## config.mk

```make
export PLATFORM = ihp-sg13g2
export DESIGN_NAME = palindrome_nb
export DESIGN_NICKNAME = d
export VERILOG_FILES = /design/src/rtl/palindrome_nb.sv
export SDC_FILE = /design/constraint.sdc
export NUM_CORES = 1
export LEC_CHECK = 0
export BUFFER_PORTS_ARGS = -buffer_cell sg13g2_buf_2
export CORE_UTILIZATION = 57
export CTS_CLUSTER_DIAMETER = 30
export CTS_CLUSTER_SIZE = 8
export DETAILED_ROUTE_END_ITERATION = 10
export PLACE_DENSITY = 0.78
export SETUP_SLACK_MARGIN = 0.3
export SYNTH_ARGS = -nofsm -noshare
export SYNTH_HDL_FRONTEND = slang
export SYNTH_SLANG_ARGS = --single-unit
```

## constraint.sdc

```tcl
create_clock -name clk -period 1.7 [get_ports clk]
set_clock_uncertainty 0.2 [all_clocks]
set_input_delay 0.255 -clock clk [delete_from_list [all_inputs] [get_ports clk]]
set_output_delay 0.255 -clock clk [all_outputs]
set_load 0.01 [all_outputs]
```

## src/rtl/palindrome_nb.sv

```systemverilog
`default_nettype none
// ============================================================================
// Module   : palindrome_nb
// Function : Serial-stream palindrome detector, run-time window length 2..N,
//            with valid qualifier, synchronous clear and saturating hit count.
// Revision : 1.0 - initial release
// ============================================================================
module palindrome_nb #(
    parameter  int N     = 8,
    parameter  int CNT_W = 8,
    localparam int LEN_W = $clog2(N + 1)
) (
    input  logic             clk,
    input  logic             reset,
    input  logic             clear_i,
    input  logic             valid_i,
    input  logic             x_i,
    input  logic [LEN_W-1:0] len_i,
    output logic             palindrome_o,
    output logic [CNT_W-1:0] hit_cnt_o,
    output logic [LEN_W-1:0] fill_o
);

    localparam int               c_num_len  = 2 ** LEN_W;
    localparam logic [LEN_W-1:0] c_fill_max = LEN_W'(N - 1);
    localparam logic [LEN_W-1:0] c_len_one  = LEN_W'(1);
    localparam logic [LEN_W-1:0] c_len_min  = LEN_W'(2);
    localparam logic [LEN_W-1:0] c_len_max  = LEN_W'(N);

    logic [N-2:0]       r_hist;
    logic [LEN_W-1:0]   r_fill;
    logic [CNT_W-1:0]   r_hit_cnt;

    logic [N-1:0]       w_win;
    logic [N-2:0]       w_hist_nxt;
    logic [c_num_len-1:0] w_sym;
    logic               w_len_ok;
    logic               w_filled;
    logic               w_hit;

    // Window bit 0 is the live input; older bits come from history.
    assign w_win = {r_hist, x_i};

    generate
        if (N == 2) begin : g_shift_one
            assign w_hist_nxt = x_i;
        end else begin : g_shift_many
            assign w_hist_nxt = {r_hist[N-3:0], x_i};
        end
    endgenerate

    // One symmetry result per encodable length; unusable lengths read as 0.
    generate
        for (genvar L = 0; L < c_num_len; L++) begin : g_len
            if (L < 2 || L > N) begin : g_invalid
                assign w_sym[L] = 1'b0;
            end else begin : g_cmp
                logic [L/2-1:0] w_eq;
                for (genvar k = 0; k < L / 2; k++) begin : g_pair
                    assign w_eq[k] = (w_win[k] == w_win[L-1-k]);
                end
                assign w_sym[L] = &w_eq;
            end
        end
    endgenerate

    assign w_len_ok = (len_i >= c_len_min) && (len_i <= c_len_max);
    // Subtraction only matters when len_i is in range, so it cannot underflow.
    assign w_filled = (r_fill >= (len_i - c_len_one));
    assign w_hit    = valid_i && !clear_i && w_len_ok && w_filled && w_sym[len_i];

    assign palindrome_o = w_hit;
    assign hit_cnt_o    = r_hit_cnt;
    assign fill_o       = r_fill;

    always_ff @(posedge clk or posedge reset) begin
        if (reset) begin
            r_hist    <= '0;
            r_fill    <= '0;
            r_hit_cnt <= '0;
        end else if (clear_i) begin
            r_hist    <= '0;
            r_fill    <= '0;
            r_hit_cnt <= '0;
        end else begin
            if (valid_i) begin
                r_hist <= w_hist_nxt;
                if (r_fill != c_fill_max) begin
                    r_fill <= r_fill + c_len_one;
                end
            end
            if (w_hit && (r_hit_cnt != {CNT_W{1'b1}})) begin
                r_hit_cnt <= r_hit_cnt + CNT_W'(1);
            end
        end
    end

endmodule
`default_nettype wire

```

# After elaboration in Yosys (flattened, before gate mapping)

Cells that the tools add are included.

Order comparisons: 4
Reduce and logical (&&, ||, !) cells: 16
Multiplexer cells: 9
Add/sub/neg operators: 3
Eq/ne operators: 18

Operators with widths:

| cell                                                       | count |
|---|---|
| == test 1 bit                                              | 16 |
| 2-to-1 mux 8 bit                                           | 2 |
| 2-to-1 mux 7 bit                                           | 2 |
| 2-to-1 mux 4 bit                                           | 3 |
| adder 8 x 1 -> 8 bit, second input constant                | 1 |
| inequality test 8 bit, second input constant               | 1 |
| logical AND 1 bit                                          | 6 |
| AND reduction 2 bit                                        | 3 |
| AND reduction 3 bit                                        | 2 |
| nonzero test 2 bit                                         | 3 |
| less-than comparator 4 x 5 -> 1 bit, second input constant | 1 |
| adder 4 x 1 -> 4 bit, second input constant                | 1 |
| binary-select mux 1 bit (select 4 bit)                     | 1 |
| >= comparator 4 x 2 -> 1 bit, second input constant        | 1 |
| >= comparator 4 bit                                        | 1 |
| <= comparator 4 bit, second input constant                 | 1 |
| inequality test 4 x 3 -> 1 bit, second input constant      | 1 |
| AND reduction 4 bit                                        | 1 |
| subtractor 4 x 1 -> 4 bit, second input constant           | 1 |
| logical NOT 1 bit                                          | 1 |
| 2-to-1 mux 1 bit                                           | 1 |

Output and inout port bits: 13
Register bits after elaboration: 19
Word-level logic and storage cells: 53
Input bits: 9

# Depth between registers and ports, before layout

Gate-level depths: netlist of the first run.

Word-level depth: 8
Depth in mapped cells: 8
Depth with buffers taken out: 6

# Worst setup path before layout of the first run

OpenSTA, ideal clock, no wires.

Path kind: input port to flip-flop
Start: in x_i
End: reg r_hit_cnt[4], in the netlist hit_cnt_o[4]
Required time: 1.378 ns
Buffers on the path: 2
Path slack: 0.229 ns
Arrival time: 1.149 ns
Cell stages on the path: 8
Setup time: 0.122 ns
Cells stage by stage: buf_8 > xor2_1 > nor4_1 > nor3_1 > o21ai_1 > buf_4 > and4_1 > mux2_1

Longest elaborated chain between the ends: 7
Elaborated cells on any way between the ends: 17
Those cells by class: eq/ne: 7; mux: 2; reduce/logical: 8

Ends and longest elaborated chain:

| what                                              | RTL line | text |
|---|---|---|
| from (decl)                                       | 17       | `input logic x_i,` |
| == test 1 bit                                     | 60       | `assign w_eq[k] = (w_win[k] == w_win[L-1-k]);` |
| AND reduction 4 bit, or another cell as far along | 62       | `assign w_sym[L] = &w_eq;` |
| binary-select mux 1 bit (select 4 bit) *          | 70       | `assign w_hit = valid_i && !clear_i && w_len_ok && w_filled && w_sym[len_i];` |
| 2-to-1 mux 1 bit (not written as such) *          | 70       |  |
| logical AND 1 bit *                               | 70       |  |
| logical AND 1 bit *                               | 92       | `if (w_hit && (r_hit_cnt != {CNT_W{1'b1}})) begin` |
| nonzero test 2 bit (no source line) *             | -        |  |
| to (signal assigned)                              | 93       | `r_hit_cnt <= r_hit_cnt + CNT_W'(1);` |
| to (decl)                                         | 32       | `logic [CNT_W-1:0] r_hit_cnt;` |

Mark *: on every way between the ends. The rest lies on a longest branch, timed or not. The select of a mux whose other input is x is not followed.
A chain may end at the register's enable or synchronous reset.

# Worst setup path after layout of the first run

Start: reg r_hist[0]
End: out palindrome_o

Longest elaborated chain between the ends: 5
Elaborated cells on any way between the ends: 14
Those cells by class: eq/ne: 6; mux: 2; reduce/logical: 6

Ends and longest elaborated chain:

| what                                              | RTL line | text |
|---|---|---|
| from (decl)                                       | 30       | `logic [N-2:0] r_hist;` |
| from (signal assigned)                            | 87       | `r_hist <= w_hist_nxt;` |
| == test 1 bit                                     | 60       |  |
| AND reduction 4 bit, or another cell as far along | 62       |  |
| binary-select mux 1 bit (select 4 bit) *          | 70       |  |
| 2-to-1 mux 1 bit (not written as such) *          | 70       |  |
| logical AND 1 bit *                               | 70       |  |
| to (decl)                                         | 19       | `output logic palindrome_o,` |

Marked as above.

==> flow_summary.toml, run 1 <==
[grt]
grt_usage_pct = 6.35
grt_max_degree = 9
overflow = 0
grt_pass1_wl_mm = 6.95
grt_pass1_vias = 1170
antenna_found_initial = 0

[placement]
gp_congestion = 0.474
portBuffers = 21
dpl.hpwl_mm = 3.23

[synthesis]
synth_area_um2 = 2410
synth_seq_cells = 19
synthMuxAreaShare_pct = 6.03
synthXorXnorAreaFrac_pct = 8.45
yosysSeqAreaShare_pct = 38.7
synthCells = 153
ys_warn_count = 1
yosys.area_share.simple_pct = 28.4
syn_area_per_cell_um2 = 15.7
synth_cell_types = 28
ys.flop_type = "dfrbpq_1"
synth_compound_area_share_pct = 8.44
synth_comb_area_leader = "simple AND/OR/NAND/NOR gates"
syn_nets = 162

[cells_and_area]
nets = 198
multiInputGateArea_um2 = 1240
num-fill-cells = 213
diodes = 0
drive_above_1_share_pct = 21.8
layout.area.seq_um2 = 942
finish.utilization_pct = 67.8
area_growth_pct = 9.58

[worst_setup_path]
crit_fanout = 6
worstPathCellList = "buf_8 > mux2_1 > xnor2_1 > o21ai_1 > o21ai_1 > buf_2 > and2_2 > buf_2"
end_kind = "primary output"
crit_required_ns = 1.24
cp-start-kind = "flop"
worst-setup-path-type = "reg -> out"
cp.arrival_ns = 1.22
slowest_stage = "dfrbpq_2"
cpPeakStageDelay_ns = 0.23

[sta]
rsz0062_at_grt = "true"
slew_viol_final = 0
finalCritPeriodShare_pct = 98.3
drv_fanout = 0
tightest_slew_ns = 0.244
min_period_ns = 1.67
timing.fmax_mhz = 598
slew_headroom_pct = 90.3
finalSetupViolCount = 0
final-hold-violation-count = 0

[hold_path]
min_path_type = "in -> reg"

[outcome]
status = "finished clean"

[power]
cellPowerDensity_nw_per_um2 = 326
totalPowerFinal_uw = 859
peakVddDrop_mv = 2.22
p_leak_uw = 0.0874

[detailed_routing]
vias_per_cell = 6.02
postRouteWirelength_mm = 4.13
avgRoutedWirePerCell_um = 22.0
vias = 1131
drt_iter0_drc = 102
ant_nets = 0
drc = 0
firstDrtPassIters = 5

[clocking]
clock_latency_ns = 0.19
cts_sinks = 19
cts_tree = "built"
clock-root-buffer = "buf_2"
cts_buffers = 5
clock_path_buffers = 2
clk_pin_slew_ns = 0.05
cts-htree-levels = 2

[run]
drv_cap = 0

[floorplanning]
die_w_um = 100
core_um2 = 3890
rows = 16
dieArea_um2 = 9990
tap_cells = 0
start_util_pct = 61.8
die-height_um = 100
ios = 22
[kinds of logic (layout without fill, tap and decap cells)]
kind of cell           after synthesis  in the layout
AO/OA/AOI/OAI                       21             21
XOR/XNOR                            14             14
buffers and inverters               19             54
flip-flops                          19             19
multiplexers                         8              8
AND/OR/NAND/NOR                     72             72
[cell type report]
cell class / count / area share [%]
inverters: 8 / 1.65
multi-input cells: 115 / 46.9
repair buffers: 40 / 13.8
clock inverters: 1 / 0.206
clock buffers: 5 / 1.72
flip-flops and latches: 19 / 35.7
[stage by stage]
stage / setup WS [ns] / setup TNS, ns / instance area [µm²] / instances / hold WS [ns]
after floorplan: 0.253 / 0 / 2430 / 153 / 0.0939
after global placement: 0.0750 / 0 / 2510 / 177 / 0.109
after detailed placement: 0.0414 / 0 / 2510 / 177 / 0.115
after CTS: 0.0322 / 0 / 2640 / 188 / 0.107
after global routing: -0.0644 / -0.162 / 2640 / 188 / 0.0978
final: 0.0282 / 0 / 2640 / 188 / 0.116
[Yosys cell counts (3+ instances only)]
cell type / n / area (µm²)
nand2_1: 9 / 65.3
and2_1: 6 / 54.4
nor2b_1: 7 / 63.5
nand2b_1: 11 / 99.8
xor2_1: 12 / 174
nor3_1: 4 / 36.3
o21ai_1: 6 / 54.4
dfrbpq_1: 19 / 931
and3_1: 4 / 50.8
inv_1: 8 / 43.5
nor2_1: 12 / 87.1
nand3_1: 5 / 45.4
nand4_1: 5 / 54.4
mux2_1: 8 / 145
buf_8: 3 / 70.8
buf_4: 4 / 58.1
nor4_1: 3 / 32.7
a21oi_1: 11 / 99.8
buf_1: 3 / 21.8
[worst max-delay path: cells and delay by family, from the launching register on]
| family | cells | cell delay [ns] |
|---|---|---|
| buf+inv | 3 | 0.28 |
| flops | 1 | 0.23 |
| compound gates | 2 | 0.20 |
| mux | 1 | 0.12 |
| simple gates | 1 | 0.11 |
| xor+xnor | 1 | 0.09 |
[power by group]
group,switching [µW],internal (µW)
Combinational,46.0,42.9
Sequential,6.81,609
Clock,93.7,60.2
Total,147,712
[worst paths after layout]
kind | startpoint | endpoint | slack, ns | cells after the start
worst max-delay path | r_hist[0] | palindrome_o | 0.03 | 8
worst min-delay path | x_i | r_hist[0] | 0.12 | 3
worst max register to register | r_hist[0] | hit_cnt_o[6] | 0.04 | 11
worst min register to register | hit_cnt_o[6] | hit_cnt_o[6] | 0.13 | 2
max in group asynchronous | reset | hit_cnt_o[6] | 0.86 | 3
min in group asynchronous | reset | hit_cnt_o[7] | 0.13 | 2
[routing by layer]
layer   part of all wire, %  routed length [µm]  GRT usage, %  vias to the layer above
Metal1                    -                   -             -                      599
Metal2                   55                2290          16.2                      515
Metal3                   43                1780          9.92                       17
Metal4                  1.4                  57             0                        0
Metal5                    0                   0             0                        -
[flip-flops by register name, indices dropped and copies added, names as in the netlist]
signal / count
fill_o: 4
hit_cnt_o: 8
r_hist: 7
[placed cells by master, fill, tap and decap left out, types with 3 or more instances in the layout]
cell type  netlist  routed
nor2b_1          7       7
nand4_1          5       5
buf_2            0      28
nor2_1          12      12
nand2b_1        11      11
mux2_1           8       8
a21oi_1         11      11
and3_1           4       3
nand2_1          9       9
nand3_1          5       5
and2_1           6       6
o21ai_1          6       6
buf_1            3      15
dfrbpq_1        19      13
nor3_1           4       4
xor2_1          12      12
dfrbpq_2         0       6
inv_1            8       9
nor4_1           3       3
[timing repair]
item,CTS,global route
setup buffers,5,0
setup endpoints to repair,9,9
hold buffers,0,0
gates resized for setup,10,0
pin swaps,5,2
No activity file was read; power rests on OpenSTA's default activity.
==> inputs of run 2 (changes only) <==
--- a/config.mk
+++ b/config.mk
@@ -11,6 +11,7 @@
 export CTS_CLUSTER_SIZE = 8
 export DETAILED_ROUTE_END_ITERATION = 10
 export PLACE_DENSITY = 0.78
+export REMOVE_ABC_BUFFERS = 1
 export SETUP_SLACK_MARGIN = 0.3
 export SYNTH_ARGS = -nofsm -noshare
 export SYNTH_HDL_FRONTEND = slang
==> flow_summary.toml, run 2 (synthesis gave the netlist of run 1 again) <==
[outcome]
status = "finished clean"

[detailed_routing]
drt_iter0_drc = 140
ant_nets = 0
firstDrtPassIters = 4
drc = 0
vias = 1151
postRouteWirelength_mm = 4.30
avgRoutedWirePerCell_um = 22.7
vias_per_cell = 6.09

[grt]
antenna_found_initial = 0
grt_pass1_wl_mm = 6.88
overflow = 0
grt_max_degree = 9
grt_usage_pct = 6.35
grt_pass1_vias = 1102

[worst_setup_path]
r2r-end = "hit_cnt_o[6]"
worstRegToRegCells = 9
cp.arrival_ns = 1.19
reg2reg_setup_slack_ns = 0.11
r2r-start = "r_hist[0]"
worst-setup-path-type = "reg -> out"
worstPathCellList = "buf_2 > xor2_1 > nor4_2 > a21o_1 > and3_2 > and2_2 > buf_8"
cp-start-kind = "flop"
cp_top_family = "simple AND/OR/NAND/NOR gates"
path_buf_inv = 2
end_kind = "primary output"
crit_fanout = 6
slowest_stage = "dfrbpq_2"
cpPeakStageDelay_ns = 0.23
crit_required_ns = 1.24

[sta]
tightest_slew_ns = 0.230
timing.fmax_mhz = 609
fin_ws_ns = 0.0567
min_period_ns = 1.64
slew_viol_final = 0
drv_fanout = 0
slew_headroom_pct = 90.8
rsz0062_at_grt = "true"
finalSetupViolCount = 0
finalCritPeriodShare_pct = 96.7
final-hold-violation-count = 0

[cells_and_area]
drive_above_1_share_pct = 23.8
diodes = 0
final_common_cell = "buf_2"
finish.utilization_pct = 68.2
num-fill-cells = 202
largest_register_ffs = 8
area_growth_pct = 10.3
final_cell_mix = "31 x buf_2, 14 x buf_1, 13 x dfrbpq_1, 12 x nor2_1, 12 x xor2_1"
nets = 199

[power]
switching_power_uw = 148
p_clk_share_pct = 18.1
pwr-share-seq_pct = 71.9
p_leak_uw = 0.0886
p_int_uw = 708
netSwitchingFraction_pct = 17.3
peakVddDrop_mv = 3.63
cellPowerDensity_nw_per_um2 = 323
pwr-share-comb_pct = 10.0

[clocking]
cts_tree = "built"
cts_buffers = 5
cts_sinks = 19
cts-htree-levels = 2
clock_latency_ns = 0.19
clock_path_buffers = 2
hold_buffers = 0
clk_pin_slew_ns = 0.05
clock-root-buffer = "buf_2"

[hold_path]
min_to = "r_hist[0]"
whs_path_depth = 3
min_from = "x_i"
min_path_type = "in -> reg"

[placement]
dpl_worst_slack_ns = 0.0248
portBuffers = 21
dpl.hpwl_mm = 3.20
gp_congestion = 0.480

[floorplanning]
die-height_um = 100
tap_cells = 0
core_um2 = 3890
dieArea_um2 = 9990
start_util_pct = 61.8
ios = 22
rows = 16
die_w_um = 100

[run]
drv_cap = 0
run 2: cell count changes in the layout (fill, tap and decap cells not counted), sizes merged:
cell,change
buf,+1
run 2: layout make-up:
type / instances / area [µm²] / share of cell area (%)
multi-input combinational: 115 / 1260 / 47.4
sequential: 19 / 942 / 35.5
timing repair buffer: 41 / 361 / 13.6
clock buffer: 5 / 45.4 / 1.71
inverter: 8 / 43.5 / 1.64
clock inverter: 1 / 5.44 / 0.205
run 2: worst reg2reg max path, stage delays in order (launching register included):
cell and delay, ns:
dfrbpq_2 0.23, buf_2 0.10, xor2_1 0.11, nor4_2 0.10
a21o_1 0.13, and3_2 0.15, buf_2 0.11, buf_2 0.10
nand4_1 0.11, a221oi_1 0.13
run 2: timing repair:
| action | 4_1_cts | 5_1_grt |
|---|---|---|
| setup buffers | 5 | 3 |
| pin swaps | 10 | 7 |
| cloned | 0 | 0 |
| resized for setup | 10 | 4 |
| setup endpoints to repair | 9 | 9 |
run 2: power groups by stage:
| stage | clock network [µW] | registers (µW) | logic, µW |
|---|---|---|---|
| after floorplan | 0 | 624 | 41.6 |
| after global placement | 0 | 625 | 76.7 |
| after detailed placement | 0 | 625 | 79.1 |
| after CTS | 162 | 616 | 82.3 |
| after global routing | 178 | 615 | 94.7 |
| final | 155 | 616 | 85.5 |
run 2: how the worst max path moves through the flow:
stage / startpoint / to / slack [ns] / cells past startpoint
finish: r_hist[0] / palindrome_o / 0.06 / 7
detailed placement: len_i[0] / hit_cnt_o[6] / 0.02 / 9
CTS: r_hist[0] / palindrome_o / 0.09 / 7
global placement: x_i / hit_cnt_o[5] / 0.07 / 9
floorplan: x_i / hit_cnt_o[4] / 0.19 / 6
global route: r_hist[0] / palindrome_o / -0.01 / 7
run 2: stage by stage:
stage	area (µm²)	hold slack (ns)	total power (µW)	TNS, ns	cells
2_1_floorplan	2210	0.0852	666	0	142
3_3_place_gp	2490	0.104	702	0	175
3_5_place_dp	2490	0.117	704	0	175
4_1_cts	2620	0.107	860	0	186
5_1_grt	2650	0.105	887	-0.0115	189
6_report	2650	0.114	857	0	189
run 2: per-layer routing:
metal	GRT usage, %	vias up	routed length, µm
Metal4	0.149	0	175
Metal1	-	603	-
Metal3	9.24	29	1770
Metal2	17.0	519	2350
Metal5	0	-	0
==> inputs of run 3 (changes only) <==
--- a/config.mk
+++ b/config.mk
@@ -6,11 +6,12 @@
 export NUM_CORES = 1
 export LEC_CHECK = 0
 export BUFFER_PORTS_ARGS = -buffer_cell sg13g2_buf_2
+export CORE_MARGIN = 20
 export CORE_UTILIZATION = 57
 export CTS_CLUSTER_DIAMETER = 30
 export CTS_CLUSTER_SIZE = 8
 export DETAILED_ROUTE_END_ITERATION = 10
-export PLACE_DENSITY = 0.78
+export PLACE_DENSITY = 0.81
 export REMOVE_ABC_BUFFERS = 1
 export SETUP_SLACK_MARGIN = 0.3
 export SYNTH_ARGS = -nofsm -noshare
==> flow_summary.toml, run 3 (synthesis gave the netlist of run 1 again) <==
[outcome]
status = "finished clean"

[power]
cellPowerDensity_nw_per_um2 = 325
peakVddDrop_mv = 2.94
p_leak_uw = 0.0916

[cells_and_area]
drive_above_1_share_pct = 22.2
num-fill-cells = 201
layout.area.seq_um2 = 938
nets = 199
largest_register_ffs = 8
multiInputGateArea_um2 = 1260
final_cell_mix = "28 x buf_2, 16 x buf_1, 15 x dfrbpq_1, 12 x nor2_1, 12 x xor2_1"
final_common_cell = "buf_2"
instances_no_fill = 189
diodes = 0
final_cell_area_um2 = 2670
area_growth_pct = 10.9

[grt]
overflow = 0
grt_max_degree = 9
grt_usage_pct = 5.87
grt_pass1_vias = 1163
antenna_found_initial = 0
grt_pass1_wl_mm = 7.01

[detailed_routing]
vias_per_cell = 6.19
avgRoutedWirePerCell_um = 23.0
ant_nets = 0
drc = 0
drt_iter0_drc = 59
postRouteWirelength_mm = 4.34
vias = 1169
firstDrtPassIters = 4

[worst_setup_path]
cpPeakStageDelay_ns = 0.23
r2r-start = "r_hist[5]"
end_kind = "primary output"
worstPathCellList = "xor2_1 > nor4_2 > nor3_2 > o21ai_1 > buf_2 > and2_2 > buf_8"
startpoint = "r_hist[5]"
path_buf_inv = 2
worstRegToRegCells = 9
cp_top_family = "simple AND/OR/NAND/NOR gates"
cp.arrival_ns = 1.22
path_depth = 7
crit_fanout = 4
slowest_stage = "dfrbpq_1"
worst-setup-path-type = "reg -> out"
cp-start-kind = "flop"
crit_required_ns = 1.24

[placement]
dpl_cell_area_um2 = 2500
dp_cells = 176
dpl.hpwl_mm = 3.32
gp_congestion = 0.516
dpl_worst_slack_ns = 0.0225
portBuffers = 21

[hold_path]
min_path_type = "in -> reg"
whs_path_depth = 3
min_from = "x_i"

[sta]
fin_setup_tns_ns = 0
final-hold-violation-count = 0
holdWs_ns = 0.116
timing.fmax_mhz = 597
slew_viol_final = 0
drv_fanout = 0
fin_ws_ns = 0.0257
finalCritPeriodShare_pct = 98.5
finalSetupViolCount = 0
slew_headroom_pct = 91.3
min_period_ns = 1.67
rsz0062_at_grt = "true"
tightest_slew_ns = 0.219

[clocking]
clock-root-buffer = "buf_2"
clk_pin_slew_ns = 0.06
clock_path_buffers = 2
cts-htree-levels = 2
cts_sinks = 19
cts_tree = "built"
cts_buffers = 5
clock_latency_ns = 0.20

[floorplanning]
start_util_pct = 61.4
tap_cells = 0
core_um2 = 3920
ios = 22
die_w_um = 105
rows = 16
die-height_um = 105
dieArea_um2 = 11000

[run]
drv_cap = 0
==> run 3: report_power, final <==
group / internal (µW) / switching (µW)
clock network: 60.4 / 100
registers: 608 / 6.92
logic: 42.8 / 48.7
==> run 3: timing repair <==
action                                  CTS  global route
endpoints found under the hold margin     0             0
endpoints found under the setup margin    9             9
pin swaps                                 7             8
hold buffers                              0             0
resized for setup                         9             3
setup buffers                             4             3
==> run 3: layer usage <==
layer / vias up / GRT usage [%] / routed length [µm]
Metal1: 605 / - / -
Metal2: 529 / 16.0 / 2390
Metal3: 35 / 8.37 / 1810
Metal4: 0 / 0.135 / 144
Metal5: - / 0 / 0
==> run 3: layout make-up <==
cell class	count	share of cell area [%]
clock inverters	1	0.204
flip-flops and latches	19	35.1
multi-input cells	115	47.4
inverters	8	1.63
repair buffers	41	13.9
clock buffers	5	1.70
==> run 3: path summary, 6_finish.rpt <==
kind,to,slack [ns]
min in group asynchronous,fill_o[1],0.22
worst max register to register,hit_cnt_o[4],0.07
max in group asynchronous,r_hist[2],0.78
worst max-delay path,palindrome_o,0.03
worst min-delay path,r_hist[0],0.12
worst min register to register,hit_cnt_o[6],0.13
==> run 3: stage by stage <==
step                      power (µW)  utilization [%]
after floorplan                  666                -
after CTS                        863             67.1
after global routing             895             68.1
final                            867             68.1
after global placement           701             63.7
after detailed placement         705             63.7
==> run 3: tightest hold or removal path: stages <==
cell and delay [ns]:
buf_2 0.10, nand2_1 0.05, a21oi_1 0.06
